===== src/rtl/fft_pkg.sv =====
// Shared definitions for the streaming FFT pipeline stages
// (input commutator, butterfly, twiddle ROM).
//   FFT_WIDTH  default component width of a complex sample
//   cplx_t     complex sample {re, im}, two's complement
//   phase_e    commutator block phase: first half buffered, second half paired
//   idx_width  $clog2 floored at 1, used for index and address widths
package fft_pkg;

  localparam int unsigned FFT_WIDTH = 16;

  typedef struct packed {
    logic signed [FFT_WIDTH-1:0] re;
    logic signed [FFT_WIDTH-1:0] im;
  } cplx_t;

  typedef enum logic {
    PH_FILL,
    PH_PAIR
  } phase_e;

  function automatic int unsigned idx_width(input int unsigned n);
    return (n > 1) ? $clog2(n) : 1;
  endfunction

endpackage


===== src/rtl/bf_input_commutator_if.sv =====
// Sample-in / pair-out bus of the butterfly input commutator.
//   master : upstream producer (drives in_*, observes pair outputs)
//   slave  : the commutator itself
// Signals:
//   in_valid, in_sof, in_re, in_im      incoming sample and block start marker
//   out_valid, a_re, a_im, b_re, b_im   registered butterfly operand pair
//   tw_idx                              twiddle ROM address for the pair
//   sync_err                            one-cycle pulse on a mid-block in_sof
interface bf_input_commutator_if
  import fft_pkg::*;
#(
  parameter int unsigned WIDTH = 16,
  parameter int unsigned DEPTH = 8
);

  localparam int unsigned IDX_W = idx_width(DEPTH);

  logic             in_valid;
  logic             in_sof;
  logic [WIDTH-1:0] in_re;
  logic [WIDTH-1:0] in_im;
  logic             out_valid;
  logic [WIDTH-1:0] a_re;
  logic [WIDTH-1:0] a_im;
  logic [WIDTH-1:0] b_re;
  logic [WIDTH-1:0] b_im;
  logic [IDX_W-1:0] tw_idx;
  logic             sync_err;

  modport master (
    output in_valid, in_sof, in_re, in_im,
    input  out_valid, a_re, a_im, b_re, b_im, tw_idx, sync_err
  );

  modport slave (
    input  in_valid, in_sof, in_re, in_im,
    output out_valid, a_re, a_im, b_re, b_im, tw_idx, sync_err
  );

endinterface


===== src/rtl/bf_input_commutator_buf.sv =====
// commutator_buf: DEPTH x 2*WIDTH sample store for the first half of a block.
// Single write port (clocked), single asynchronous read port.
//   clk    rising-edge clock
//   we     write enable
//   waddr  write address
//   wdata  {re, im} sample to store
//   raddr  read address
//   rdata  {re, im} stored sample at raddr (combinational)
// Contents are not reset.
module commutator_buf
  import fft_pkg::*;
#(
  parameter int unsigned WIDTH = 16,
  parameter int unsigned DEPTH = 8
) (
  input  logic                          clk,
  input  logic                          we,
  input  logic [idx_width(DEPTH)-1:0]   waddr,
  input  logic [2*WIDTH-1:0]            wdata,
  input  logic [idx_width(DEPTH)-1:0]   raddr,
  output logic [2*WIDTH-1:0]            rdata
);

  if (DEPTH == 1) begin : g_reg
    // A single entry needs no addressing.
    logic [2*WIDTH-1:0] q;
    logic               addr_unused;

    assign addr_unused = ^{waddr, raddr};

    always_ff @(posedge clk) begin
      if (we) q <= wdata;
    end

    assign rdata = q;
  end else begin : g_mem
    logic [2*WIDTH-1:0] mem [DEPTH];

    always_ff @(posedge clk) begin
      if (we) mem[waddr] <= wdata;
    end

    assign rdata = mem[raddr];
  end

endmodule


===== src/rtl/bf_input_commutator.sv =====
// bf_input_commutator: feeds one radix-2 butterfly stage.
// Buffers samples 0..DEPTH-1 of each 2*DEPTH block, then pairs each
// second-half sample x[k+DEPTH] with its stored partner x[k] and emits
// {a=x[k], b=x[k+DEPTH], tw_idx=k} one clock after the second-half sample.
// No backpressure; in_valid gaps simply hold the sample index.
//   clk, rst  rising-edge clock, synchronous active-high reset
//   bus       bf_input_commutator_if.slave (samples in, pairs out, sync_err)
// Build option COMMUTATOR_SOF_CHECK_EN: a mid-block in_sof realigns the block
// to that sample (index 0) and pulses sync_err; when undefined in_sof is
// ignored and sync_err is tied 0.
module bf_input_commutator
  import fft_pkg::*;
#(
  parameter int unsigned WIDTH = 16,
  parameter int unsigned DEPTH = 8
) (
  input  logic                  clk,
  input  logic                  rst,
  bf_input_commutator_if.slave  bus
);

  localparam int unsigned IDX_W = idx_width(DEPTH);
  localparam int unsigned CNT_W = idx_width(2 * DEPTH);
  localparam logic [CNT_W-1:0] CNT_LAST = CNT_W'(2 * DEPTH - 1);
  localparam logic [CNT_W-1:0] CNT_HALF = CNT_W'(DEPTH);

  typedef struct packed {
    logic [WIDTH-1:0] re;
    logic [WIDTH-1:0] im;
  } sample_t;

  logic [CNT_W-1:0] cnt;
  logic [CNT_W-1:0] cnt_nxt;
  phase_e           phase;
  logic             resync;
  logic             buf_we;
  logic [IDX_W-1:0] wr_addr;
  logic [IDX_W-1:0] pair_k;
  sample_t          in_s;
  sample_t          rd_s;

  logic             out_valid_q;
  sample_t          a_q;
  sample_t          b_q;
  logic [IDX_W-1:0] tw_q;

  assign in_s = {bus.in_re, bus.in_im};

`ifdef COMMUTATOR_SOF_CHECK_EN
  logic sync_err_q;

  assign resync = bus.in_valid & bus.in_sof & (cnt != '0);

  always_ff @(posedge clk) begin
    if (rst) sync_err_q <= 1'b0;
    else     sync_err_q <= resync;
  end

  assign bus.sync_err = sync_err_q;
`else
  logic sof_unused;

  assign sof_unused   = bus.in_sof;
  assign resync       = 1'b0;
  assign bus.sync_err = 1'b0;
`endif

  // Sample index register.
  always_ff @(posedge clk) begin
    if (rst) cnt <= '0;
    else     cnt <= cnt_nxt;
  end

  // Next index: a realigning sample is index 0, so the following one is 1.
  always_comb begin
    cnt_nxt = cnt;
    if (bus.in_valid) begin
      if (resync)                cnt_nxt = CNT_W'(1);
      else if (cnt == CNT_LAST)  cnt_nxt = '0;
      else                       cnt_nxt = cnt + CNT_W'(1);
    end
  end

  // Phase decode and buffer control. Writes happen only in FILL and reads
  // only in PAIR, so the async read never needs a write bypass.
  always_comb begin
    phase   = (cnt >= CNT_HALF) ? PH_PAIR : PH_FILL;
    pair_k  = IDX_W'(cnt - CNT_HALF);
    wr_addr = resync ? '0 : IDX_W'(cnt);
    buf_we  = bus.in_valid & (resync | (phase == PH_FILL));
  end

  commutator_buf #(
    .WIDTH (WIDTH),
    .DEPTH (DEPTH)
  ) u_buf (
    .clk   (clk),
    .we    (buf_we),
    .waddr (wr_addr),
    .wdata (in_s),
    .raddr (pair_k),
    .rdata (rd_s)
  );

  // Pair output registers; data and index hold when no pair is formed.
  always_ff @(posedge clk) begin
    if (rst) begin
      out_valid_q <= 1'b0;
      a_q         <= '0;
      b_q         <= '0;
      tw_q        <= '0;
    end else begin
      out_valid_q <= 1'b0;
      if (bus.in_valid && !resync && (phase == PH_PAIR)) begin
        out_valid_q <= 1'b1;
        a_q         <= rd_s;
        b_q         <= in_s;
        tw_q        <= pair_k;
      end
    end
  end

  assign bus.out_valid = out_valid_q;
  assign bus.a_re      = a_q.re;
  assign bus.a_im      = a_q.im;
  assign bus.b_re      = b_q.re;
  assign bus.b_im      = b_q.im;
  assign bus.tw_idx    = tw_q;

endmodule

===== src/flat_wrapper.sv =====
// flat-port wrapper written by rule: the top's interface ports become plain ports
module bf_input_commutator_flat import fft_pkg::*;
#(
  parameter int unsigned WIDTH = 16,
  parameter int unsigned DEPTH = 8
)
  (clk, rst, bus_in_valid, bus_in_sof, bus_in_re, bus_in_im, bus_out_valid, bus_a_re, bus_a_im, bus_b_re, bus_b_im, bus_tw_idx, bus_sync_err);
  bf_input_commutator_if #(.WIDTH(WIDTH), .DEPTH(DEPTH)) bus_i ();
  input  logic clk;
  input  logic rst;
  input wire logic [$bits(bus_i.in_valid)-1:0] bus_in_valid;
  input wire logic [$bits(bus_i.in_sof)-1:0] bus_in_sof;
  input wire logic [$bits(bus_i.in_re)-1:0] bus_in_re;
  input wire logic [$bits(bus_i.in_im)-1:0] bus_in_im;
  output wire logic [$bits(bus_i.out_valid)-1:0] bus_out_valid;
  output wire logic [$bits(bus_i.a_re)-1:0] bus_a_re;
  output wire logic [$bits(bus_i.a_im)-1:0] bus_a_im;
  output wire logic [$bits(bus_i.b_re)-1:0] bus_b_re;
  output wire logic [$bits(bus_i.b_im)-1:0] bus_b_im;
  output wire logic [$bits(bus_i.tw_idx)-1:0] bus_tw_idx;
  output wire logic [$bits(bus_i.sync_err)-1:0] bus_sync_err;
  assign bus_i.in_valid = bus_in_valid;
  assign bus_i.in_sof = bus_in_sof;
  assign bus_i.in_re = bus_in_re;
  assign bus_i.in_im = bus_in_im;
  assign bus_out_valid = bus_i.out_valid;
  assign bus_a_re = bus_i.a_re;
  assign bus_a_im = bus_i.a_im;
  assign bus_b_re = bus_i.b_re;
  assign bus_b_im = bus_i.b_im;
  assign bus_tw_idx = bus_i.tw_idx;
  assign bus_sync_err = bus_i.sync_err;
  bf_input_commutator #(.WIDTH(WIDTH), .DEPTH(DEPTH)) u_core (.clk(clk), .rst(rst), .bus(bus_i));
endmodule

===== config.mk =====
export PLATFORM = asap7
export DESIGN_NAME = bf_input_commutator_flat
export DESIGN_NICKNAME = d
export VERILOG_FILES = /design/src/rtl/fft_pkg.sv /design/src/rtl/bf_input_commutator_if.sv /design/src/rtl/bf_input_commutator_buf.sv /design/src/rtl/bf_input_commutator.sv /design/src/flat_wrapper.sv
export SDC_FILE = /design/constraint.sdc
export NUM_CORES = 1
export LEC_CHECK = 0
export ABC_AREA = 1
export ABC_CLOCK_PERIOD_IN_PS = 335
export BUFFER_PORTS_ARGS = -buffer_cell BUFx4_ASAP7_75t_R
export CORE_MARGIN = 0.75
export CORE_UTILIZATION = 30
export CORNER = TC
export CTS_BUF_LIST = BUFx16f_ASAP7_75t_R
export DETAILED_ROUTE_END_ITERATION = 10
export GPL_TIMING_DRIVEN = 0
export SETUP_SLACK_MARGIN = 10.0
export SYNTH_ARGS = -nofsm -noshare
export SYNTH_HDL_FRONTEND = slang
export SYNTH_SLANG_ARGS = --single-unit

===== constraint.sdc =====
# times in ps, capacitances in fF
create_clock -name clk -period 335 [get_ports clk]
set_clock_uncertainty 20 [all_clocks]
set_input_delay 16.75 -clock clk [delete_from_list [all_inputs] [get_ports clk]]
set_output_delay 16.75 -clock clk [all_outputs]
set_load 1 [all_outputs]

==> After elaboration in Yosys (flattened, before gate mapping) <==
Memories as Yosys holds them, arrays and structs flattened. A register that Yosys moved wholly into a read port is not among the register bits.
Cells that the tools add are included.
{ "word_totals": {"regBits": 40, "mem_bits_rw": 256, "input_bits": 36, "out_inout_bits": 69, "elab_cells": 18, "memories": 1} }
{ "op_classes": {"n_addsub": 2, "order_cmp": 1, "eq_ne": 1, "muxes": 5, "bitwise": 2, "reduce_logical": 1} }
{ "mem_list": {"columns": ["name", "words", "word_bits", "read_ports", "rd_ports_with_merged_regs", "write_ports", "line", "text"], "rows": [
  ["u_core.u_buf.g_mem.mem", 8, 32, 1, 1, 1, "bf_input_commutator_buf.sv:37", "logic [2*WIDTH-1:0] mem [DEPTH];"]
]} }
{ "ops": {"columns": ["operator", "count"], "rows": [
  ["$add A4 B1 Y4 const B", 1],
  ["$eq A4 B4 Y1 const B", 1],
  ["$ge A4 B4 Y1 const B", 1],
  ["$mux W1", 4],
  ["$mux W4", 1],
  ["$sub A3 B1 Y3 const B", 1],
  ["$and A1 B1 Y1", 1],
  ["$logic_and A1 B1 Y1", 1],
  ["$not A1 Y1", 1]
]} }

==> Logic depth before layout (Yosys ltp) <==
Gate-level depths: netlist of run 1.
{ "depth": {"word_depth": 6, "depth_mapped": 8} }

==> By module <==
A second synthesis of run 1 with hierarchy kept.
{ "unflattened": {"hier_cells": 1847, "area_unflattened_um2": 233.061} }
{ "modules_own_cells": {"columns": ["mod", "instances", "cells_each", "area_per_inst_um2", "seq_area_each_um2"], "rows": [
  ["commutator_buf", 1, 1525, 187.338, 74.650],
  ["bf_input_commutator", 1, 322, 45.723, 20.995]
]} }

==> Worst setup path before layout of run 1 <==
OpenSTA, ideal clock, no wires.
{ "synth_timing": {"path_kind": "reg-to-reg", "startpoint": "register u_core.cnt[0]", "endpoint": "register, netlist name u_core.bus.a_im[8]", "arrival_ps": 222.7, "t_required_ps": 293.5, "slack_ps": 70.8, "path_stages_with_launch": 9, "period_less_slack_ps": 264.2, "path_cell_list": "DFFHQNx1 > BUFx6f > BUFx3 > BUFx3 > NOR2x1 > OAI21x1 > NAND2x1 > AOI21x1 > AOI21x1"} }
{ "synth_between": {"elab_chain_len": 3, "elab_cells_between_ends": 4} }
{ "synth_rtl": {"columns": ["item", "line", "text"], "rows": [
  ["start, declared", "bf_input_commutator.sv:32", "logic [CNT_W-1:0] cnt;"],
  ["start signal, assigned", "bf_input_commutator.sv:71", "else cnt <= cnt_nxt;"],
  ["$ge A4 B4 Y1", "bf_input_commutator.sv:87", "phase = (cnt >= CNT_HALF) ? PH_PAIR : PH_FILL;"],
  ["$mux W1", "bf_input_commutator.sv:87", null],
  ["$logic_and A1 B1 Y1", "bf_input_commutator.sv:114", "if (bus.in_valid && !resync && (phase == PH_PAIR)) begin"]
]} }
Parallel ways exist; a longest one is shown, timed or not.
A chain may end at the register's enable or synchronous reset.

==> Worst setup path in the final report of run 1 <==
{ "layout_timing": {"startpoint": "register u_core.cnt[0]", "endpoint": "memory u_core.u_buf.g_mem.mem[2][29] (netlist bit)"} }
{ "layout_between": {"elab_chain_len": 6} }
{ "layout_rtl": {"columns": ["item", "line", "text"], "rows": [
  ["$ge A4 B4 Y1", "bf_input_commutator.sv:87", null],
  ["$mux W1", "bf_input_commutator.sv:87", null],
  ["$not A1 Y1", "bf_input_commutator.sv:90", "buf_we = bus.in_valid & (resync | (phase == PH_FILL));"],
  ["$and A1 B1 Y1", "bf_input_commutator.sv:90", null],
  ["$mux W1", "bf_input_commutator_buf.sv:40", "if (we) mem[waddr] <= wdata;"],
  ["$mux W1 (implied by the code)", "bf_input_commutator_buf.sv:40", null],
  ["end, declared", "bf_input_commutator_buf.sv:37", null]
]} }
Parallel ways exist; a longest one is shown, timed or not.

==> metrics.cfg, run 1 <==
[status]
outcome=complete, no violations

[synthesis]
synth_comb_area_leader=compound AO/OA/AOI/OAI gates
synth_top_area_share=0.437
netlist_instances=1611
synthFlopType=DFFHQNx1
synthSimpleGateAreaFrac=0.206
syn-num-nets=1647
yosysSeqAreaShare=0.437
ys_ff_latch=328
ys_warn_count=1
async_flop_share=0
ys_top_cells_by_count=DFFHQNx1 (328), OA21x2 (324), NAND2x1 (292)
yosysTopAreaCell=DFFHQNx1
synth_xor_xnor_area_share=0
avgSynthCellArea_um2=0.136
synth_fa_ha_area_frac=0
yosys-top-cells-area=DFFHQNx1 (44%), OA21x2 (15%), NAND2x1 (12%)
synth_compound_area_frac=0.286
ys_types=23
yosysMostFrequentCell=DFFHQNx1
syn_area_um2=219

[worst_setup_path]
rrSetupSlack_ps=23
slowest_stage=DFFHQNx1
cp_cell_sequence=BUFx6f, INVx3, NOR2x2, NAND2x2, BUFx2, OA21x2, BUFx2
cp_num_buf_inv=4
critPathMaxStageDelay_ps=65
critPathMaxFanout=10
cp_common_cell=BUFx2
startpoint_type=register
endpoint_kind=register
criticalPathCategory=reg2reg
crit_family=buffers and inverters
required_ps=375
crit_arrival_ps=352

[pwr]
power_leakage_nw=245
ir_worst_vdd_uv=4810
p_per_area_nw_per_um2=12300

[detailed_routing]
wl_m3_um=2830
drtIter0Drc=175
wl_m2_um=2480
drc=0
wire_per_inst_um=2.78
dr_wl_m4_um=399
routed_wl_um=5830
first_pass_iters=4
ant_nets=0
vias=15300
vias_per_cell=7.27

[clock_tree]
ctsResizeCount=0
insertion_delay_ps=75
hold_buffers=136
clockBufferDepth=3
cts_tree=built
cts_max_level=1
clk_pin_slew_ps=18
post-cts-setup-buffer-count=0
cts.sinks=328
cts_root_buffer=BUFx16f
numCtsBuffers=20

[die]
dieArea_um2=812
die_y_um=28.5
chipWidth_um=28.5
num_rows=99
initial_core_util=0.304
core-area_um2=720
io_pins=105

[sta]
finalCritPeriodShare=0.932
slew_violations=0
hold-worst-slack_ps=7.04
final-setup-viol-count=0
fin_crit_ps=312
hold_viol=0
rsz0062_at_grt=no
tightestPinTransition_ps=103
fmax_mhz=3200
slew_headroom=0.677
setup_tns_ps=0

[placed_design]
hpwl_um=4030
io_buffers=68
place_congestion=0.562

[global_routing]
grt_pass1_wl_um=8540
grt_overflow=0
grt_pass1_vias=14100
grt.total_usage=0.0849
grt_start_max_net_pins=23

[finish]
fillers=3364
layout-drive-gt1-share=0.408
syn2layout_area_growth_pct=14.8
nNetsFinal=1873
num_antenna_cells=0

[hold_path]
min_path_type=in2reg

[job]
maxCapViolCount=0

layer usage:
metal  share of wire  GRT usage
M4             0.068     0.0159
M7                 0          0
M6                 0          0
M5             0.020     0.0121
M3              0.49      0.176
M2              0.43      0.206
worst min-delay path, cell delays in order:
cell and delay (ps):
BUFx2 13, BUFx2 16, BUFx2 25, BUFx2 32
AOI21x1 11
logic make-up (layout without fill, tap and decap cells):
logic type,count (synthesis),count (layout)
AOI/OAI and AO/OA,552,552
other,1,1
buffers and inverters,223,463
and+or+nand+nor,507,507
DFF,328,328
final cells by class:
type / count / area (um^2) / area share
inverter: 76 / 3.40 / 0.0135
buffer: 147 / 12.1 / 0.0482
clock inverter: 13 / 0.802 / 0.00320
multi-input combinational: 1059 / 108 / 0.428
tap: 248 / 7.23 / 0.0288
sequential: 328 / 95.6 / 0.381
timing repair buffer: 204 / 16.9 / 0.0672
tie: 1 / 0.0437 / 0.000174
clock buffer: 23 / 7.38 / 0.0294
state kept, by name, indices dropped and copies added (netlist names):
name	cells
u_core.bus.tw_idx	3
u_core.u_buf.g_mem.mem	256
u_core.cnt	4
u_core.bus.b_im	16
u_core.bus.b_re	16
u_core.bus.out_valid	1
u_core.bus.a_re	16
u_core.bus.a_im	16
cell usage in the layout (no fill, tap or decap), types with 8 or more instances in the layout:
cell type / count
BUFx4: 69
BUFx3: 39
OAI22x1: 32
BUFx2: 232
DFFHQNx1: 328
BUFx6f: 10
AND2x2: 34
OA21x2: 324
AOI21x1: 65
NAND2x2: 8
AOI211x1: 34
BUFx16f: 23
INVx1: 76
NOR2x1: 163
OAI21x1: 96
NAND2x1: 292
through the flow:
step                 util  cells  instance area, um^2  power [mW]  setup slack [ps]
global route        0.348   2099                  251        3.16              11.1
floorplan               -   1611                  219        2.11              70.8
global placement    0.323   1927                  233        2.18              30.4
finish              0.348   2099                  251        3.09              22.6
detailed placement  0.323   1927                  233        2.18              28.6
CTS                 0.348   2099                  251        3.10              24.1
path summary, 6_finish.rpt:
path | startpoint | endpoint | depth (start not counted)
setup / recovery | u_core.cnt[0] | u_core.u_buf.g_mem.mem[2][29] | 7
hold / removal | rst | u_core.bus.a_re[7] | 5
setup reg to reg | u_core.cnt[0] | u_core.u_buf.g_mem.mem[2][29] | 7
hold reg to reg | u_core.bus.tw_idx[2] | u_core.bus.tw_idx[2] | 1
report_power, final:
part	switching [mW]	internal, mW
combinational	0.281	0.330
sequential	0.132	1.43
clock	0.429	0.483
No activity file was read; power rests on OpenSTA's default activity.
==> run 2: changes to the inputs <==
--- a/config.mk
+++ b/config.mk
@@ -14,7 +14,7 @@
 export CTS_BUF_LIST = BUFx16f_ASAP7_75t_R
 export DETAILED_ROUTE_END_ITERATION = 10
 export GPL_TIMING_DRIVEN = 0
-export SETUP_SLACK_MARGIN = 10.0
+export SETUP_SLACK_MARGIN = 50.0
 export SYNTH_ARGS = -nofsm -noshare
 export SYNTH_HDL_FRONTEND = slang
 export SYNTH_SLANG_ARGS = --single-unit
==> constraint.sdc (replaced) <==
# times in ps, capacitances in fF
create_clock -name clk -period 335 [get_ports clk]
set_clock_uncertainty 20 [all_clocks]
set_input_delay 33.5 -clock clk [delete_from_list [all_inputs] [get_ports clk]]
set_output_delay 33.5 -clock clk [all_outputs]
set_load 5 [all_outputs]
==> metrics.cfg, run 2 (synthesis results as in run 1) <==
[status]
outcome=complete, no violations  ; unchanged

[finish]
final_common_cell=DFFHQNx1  ; unchanged
nNetsFinal=1823  ; was 1873
num_antenna_cells=0  ; unchanged
final_util=0.347  ; was 0.348
finalInstanceArea_um2=250  ; was 251 um^2
largest_reg_flops=256  ; unchanged
max_flop_register=u_core.u_buf.g_mem.mem  ; unchanged
final_cell_mix=DFFHQNx1 (327), OA21x2 (324), NAND2x1 (292)  ; was DFFHQNx1 (328), OA21x2 (324), NAND2x1 (292)
syn2layout_area_growth_pct=14.1  ; was 14.8%
layout-drive-gt1-share=0.394  ; was 0.408

[clock_tree]
cts.sinks=328  ; unchanged
clockBufferDepth=3  ; unchanged
insertion_delay_ps=76  ; was 75 ps
cts_tree=built  ; unchanged
numCtsBuffers=20  ; unchanged
cts_root_buffer=BUFx16f  ; unchanged
clk_pin_slew_ps=17  ; was 18 ps
cts_max_level=1  ; unchanged

[pwr]
combPwrFrac=0.196  ; was 0.198
seq_power_share=0.507  ; was 0.506
power_leakage_nw=248  ; was 245 nW
switching_share=0.273  ; about the same
internal_power_mw=2.24  ; was 2.25 mW
p_clk_frac=0.296  ; about the same
p_per_area_nw_per_um2=12300  ; about the same
switchingPower_mw=0.840  ; was 0.841 mW
ir_worst_vdd_uv=4820  ; was 4810 uV

[detailed_routing]
drc=0  ; unchanged
routed_wl_um=5800  ; was 5830 um
ant_nets=0  ; unchanged
vias_per_cell=7.27  ; about the same
drtIter0Drc=193  ; was 175
first_pass_iters=4  ; unchanged
wire_per_inst_um=2.83  ; was 2.78 um
vias=14900  ; was 15.3k

[die]
num_rows=99  ; unchanged
initial_core_util=0.304  ; unchanged
die_y_um=28.5  ; unchanged
chipWidth_um=28.5  ; unchanged
io_pins=105  ; unchanged
dieArea_um2=812  ; unchanged
core-area_um2=720  ; unchanged

[sta]
setup_tns_ps=0  ; unchanged
fmax_mhz=3560  ; was 3200 MHz
rsz0062_at_grt=yes  ; was no
slew_headroom=0.671  ; was 0.677
setup_ws_ps=54.1  ; was 22.6 ps
finalCritPeriodShare=0.838  ; was 0.932
hold_viol=0  ; unchanged
fin_crit_ps=281  ; was 312 ps
hold-worst-slack_ps=8.15  ; was 7.04 ps
slew_violations=0  ; unchanged
tightestPinTransition_ps=105  ; was 103 ps
final-setup-viol-count=0  ; unchanged

[global_routing]
grt.total_usage=0.0843  ; was 0.0849
grt_start_max_net_pins=23  ; unchanged
grt_overflow=0  ; unchanged
grt_pass1_vias=13800  ; was 14.1k
grt_pass1_wl_um=8460  ; was 8540 um

[hold_path]
min_path_type=in2reg  ; unchanged

[worst_setup_path]
required_ps=373  ; was 375 ps
startpoint_type=register  ; unchanged
endpoint_kind=register  ; unchanged
criticalPathCategory=reg2reg  ; unchanged
critPathMaxFanout=10  ; unchanged
crit_arrival_ps=319  ; was 352 ps

[placed_design]
place_area_um2=233  ; unchanged
post-place-ws_ps=28.6  ; unchanged
io_buffers=68  ; unchanged
place_congestion=0.562  ; unchanged
hpwl_um=4030  ; unchanged

[job]
maxCapViolCount=0  ; unchanged

==> run 2: cell types whose count changed in the layout (fill, tap and decap cells not counted), sizes merged <==
cell,before,now
BUF,374,324
==> run 2: path summary, 6_finish.rpt <==
check	startpoint	end	slack, ps	depth (start not counted)
worst min register to register	u_core.bus.tw_idx[2]	u_core.bus.tw_idx[2]	40	1
worst min-delay path	rst	u_core.bus.a_re[7]	8	4
worst max register to register	u_core.cnt[0]	u_core.u_buf.g_mem.mem[0][24]	54	6
worst max-delay path	u_core.cnt[0]	u_core.u_buf.g_mem.mem[0][24]	54	6
==> run 2: cell type report <==
cell class	count	area, um^2
sequential	328	95.7
clock buffer	23	7.38
fill	3354	471
clock inverter	13	0.802
timing repair buffer	154	13.5
buffer	147	14.0
tie	1	0.0437
tap	248	7.23
multi-input combinational	1059	108
inverter	76	3.46
==> run 2: power by group through the flow <==
stage               clock [mW]  sequential (mW)  combinational (mW)
global route             0.949             1.57               0.636
finish                   0.913             1.56               0.605
floorplan                    0             1.59               0.525
detailed placement           0             1.60               0.583
global placement             0             1.60               0.578
CTS                      0.921             1.56               0.602
==> run 2: stage by stage <==
step | cells | power [mW]
after detailed placement | 1927 | 2.18
after CTS | 2035 | 3.09
final | 2049 | 3.08
after global placement | 1927 | 2.18
after global routing | 2049 | 3.16
after floorplan | 1611 | 2.11
==> run 2: per-layer routing <==
layer	up-vias	part of all wire	track usage	routed length, um
M3	717	0.48	0.174	2810
M4	106	0.070	0.0167	405
M2	8476	0.42	0.205	2460
M7	-	0	0	0
M1	5597	-	-	-
M6	0	0	0	0
M5	2	0.022	0.0128	127
==> run 2: timing repair <==
| item | in CTS | in global routing |
|---|---|---|
| hold buffers | 69 | 0 |
| endpoints found under the hold margin | 297 | 0 |
| setup buffers | 3 | 14 |
| cloned | 0 | 0 |
| endpoints found under the setup margin | 126 | 210 |
| pin swaps | 0 | 4 |
| resized for setup | 23 | 46 |
==> run 2: critical path, stage by stage (launching register included) <==
cell      delay [ps]
DFFHQNx1          59
BUFx6f            30
INVx3             19
NOR2x2            24
NAND2x2           38
BUFx3             42
OA21x2            28
==> run 3: changes to the inputs <==
--- a/config.mk
+++ b/config.mk
@@ -6,7 +6,7 @@
 export NUM_CORES = 1
 export LEC_CHECK = 0
 export ABC_AREA = 1
-export ABC_CLOCK_PERIOD_IN_PS = 335
+export ABC_CLOCK_PERIOD_IN_PS = 280
 export BUFFER_PORTS_ARGS = -buffer_cell BUFx4_ASAP7_75t_R
 export CORE_MARGIN = 0.75
 export CORE_UTILIZATION = 30
==> constraint.sdc (replaced) <==
# times in ps, capacitances in fF
create_clock -name clk -period 280 [get_ports clk]
set_clock_uncertainty 20 [all_clocks]
set_input_delay 28 -clock clk [delete_from_list [all_inputs] [get_ports clk]]
set_output_delay 28 -clock clk [all_outputs]
set_load 5 [all_outputs]
==> metrics.cfg, run 3 (synthesis results as in run 1) <==
[global_routing]
grt_start_max_net_pins=25  ; was 23
grt_pass1_wl_um=8660  ; was 8460 um
grt_overflow=0  ; unchanged
grt.total_usage=0.0868  ; was 0.0843
grt_pass1_vias=13800  ; about the same

[detailed_routing]
ant_nets=0  ; unchanged
first_pass_iters=4  ; unchanged
wire_per_inst_um=2.91  ; was 2.83 um
vias_per_cell=7.32  ; was 7.27
wl_m3_um=3030  ; was 2810 um
wl_m2_um=2580  ; was 2460 um
drtIter0Drc=185  ; was 193
dr_wl_m4_um=433  ; was 405 um
routed_wl_um=6170  ; was 5800 um
vias=15500  ; was 14.9k
drc=0  ; unchanged

[sta]
hold_viol=0  ; unchanged
setup_tns_ps=0  ; unchanged
slew_headroom=0.647  ; was 0.671
final-setup-viol-count=0  ; unchanged
hold-worst-slack_ps=1.51  ; was 8.15 ps
fin_crit_ps=279  ; was 281 ps
finalCritPeriodShare=0.997  ; was 0.838
setup_ws_ps=0.919  ; was 54.1 ps
tightestPinTransition_ps=113  ; was 105 ps
fmax_mhz=3580  ; was 3560 MHz
rsz0062_at_grt=yes  ; unchanged
slew_violations=0  ; unchanged

[hold_path]
min_path_type=in2reg  ; unchanged

[job]
maxCapViolCount=0  ; unchanged

[worst_setup_path]
startpoint_type=register  ; unchanged
crit_family=buffers and inverters  ; unchanged
endpoint_kind=register  ; unchanged
criticalPathCategory=reg2reg  ; unchanged
required_ps=320  ; was 373 ps
critPathMaxFanout=10  ; unchanged
critPathMaxStageDelay_ps=53  ; was 59 ps
cp_num_buf_inv=4  ; was 3
cp_common_cell=BUFx6f
cp_cell_sequence=BUFx6f, INVx4, NAND2x2, OR3x1, BUFx6f, BUFx12f, NAND2x1, OA21x2  ; was BUFx6f, INVx3, NOR2x2, NAND2x2, BUFx3, OA21x2
slowest_stage=DFFHQNx1  ; unchanged
crit_arrival_ps=319  ; about the same

[die]
num_rows=99  ; unchanged
core-area_um2=720  ; unchanged
initial_core_util=0.304  ; unchanged
chipWidth_um=28.5  ; unchanged
io_pins=105  ; unchanged
die_y_um=28.5  ; unchanged
dieArea_um2=812  ; unchanged

[clock_tree]
cts_root_buffer=BUFx16f  ; unchanged
clockBufferDepth=3  ; unchanged
clk_pin_slew_ps=19  ; was 17 ps
numCtsBuffers=20  ; unchanged
cts_tree=built  ; unchanged
cts.sinks=328  ; unchanged
insertion_delay_ps=76  ; about the same
cts_max_level=1  ; unchanged

[placed_design]
place_congestion=0.564  ; was 0.562
post-place-ws_ps=-14.9  ; was 28.6 ps
hpwl_um=4060  ; was 4030 um
place_area_um2=235  ; was 233 um^2
io_buffers=68  ; unchanged

[finish]
num_antenna_cells=0  ; unchanged
nNetsFinal=1893  ; was 1823
syn2layout_area_growth_pct=23.5  ; was 14.1%
max_flop_register=u_core.u_buf.g_mem.mem  ; unchanged
final_common_cell=DFFHQNx1  ; unchanged
largest_reg_flops=256  ; unchanged
finalInstanceArea_um2=270  ; was 250 um^2
layout-drive-gt1-share=0.467  ; was 0.394
final_cell_mix=DFFHQNx1 (328), OA21x2 (324), NAND2x1 (203)  ; was DFFHQNx1 (327), OA21x2 (324), NAND2x1 (292)

[pwr]
p_per_area_nw_per_um2=14300  ; was 12300 nW/um^2
power_mw=3.87  ; was 3.08 mW
power_leakage_nw=293  ; was 248 nW
ir_worst_vdd_uv=5630  ; was 4820 uV

[status]
outcome=complete, no violations  ; unchanged

## run 3: cell count changes in the layout (fill, tap and decap cells not counted), sizes merged
cell / change
CKINVDC: +1
INV: -3
BUF: +66
NAND2: +5
## run 3: where the power goes
part / switching, mW / internal (mW)
Combinational: 0.354 / 0.447
Sequential: 0.185 / 1.71
Clock: 0.541 / 0.632
## run 3: worst reg2reg max path: stages (launching register included)
cell	delay (ps)
DFFHQNx1	53
BUFx6f	26
INVx4	16
NAND2x2	18
OR3x1	36
BUFx6f	29
BUFx12f	31
NAND2x1	16
OA21x2	23
## run 3: final cells by class
cell class              count  area [um^2]
plain buffers             147         19.1
clock buffers              25         8.02
clock inverters            10         1.06
fillers                  3324          450
inverters                  76         3.53
multi-input cells        1064          114
flip-flops and latches    328         95.6
well taps                 248         7.23
tie cells                   1       0.0437
repair buffers            218         21.8
repair inverters            1       0.0875
## run 3: per-stage QoR
stage,utilization,instances
5_1_grt,0.375,2118
3_5_place_dp,0.327,1927
4_1_cts,0.356,2074
2_1_floorplan,-,1611
6_report,0.375,2118
3_3_place_gp,0.327,1927
## run 3: layer usage
metal  global-route usage  up-vias  share of wire
M7                      0        -              0
M6                      0        0              0
M5                 0.0130        0          0.021
M4                 0.0174      112          0.070
M3                  0.178      736           0.49
M2                  0.212     8908           0.42
M1                      -     5741              -
## run 3: worst paths after layout
check	startpoint	endpoint	slack, ps	cells after the start
hold / removal	bus_in_re[2]	u_core.bus.b_re[2]	2	4
hold reg to reg	u_core.bus.tw_idx[2]	u_core.bus.tw_idx[2]	41	1
setup reg to reg	u_core.cnt[1]	u_core.u_buf.g_mem.mem[6][30]	0.9	8
setup / recovery	u_core.cnt[1]	u_core.u_buf.g_mem.mem[6][30]	0.9	8
## run 3: timing repair
action | CTS | global route
endpoints found under the setup margin | 343 | 354
setup buffers | 32 | 23
endpoints found under the hold margin | 297 | 3
hold buffers | 71 | 2
pin swaps | 11 | 21
resized for setup | 92 | 193
cloned | 9 | 19
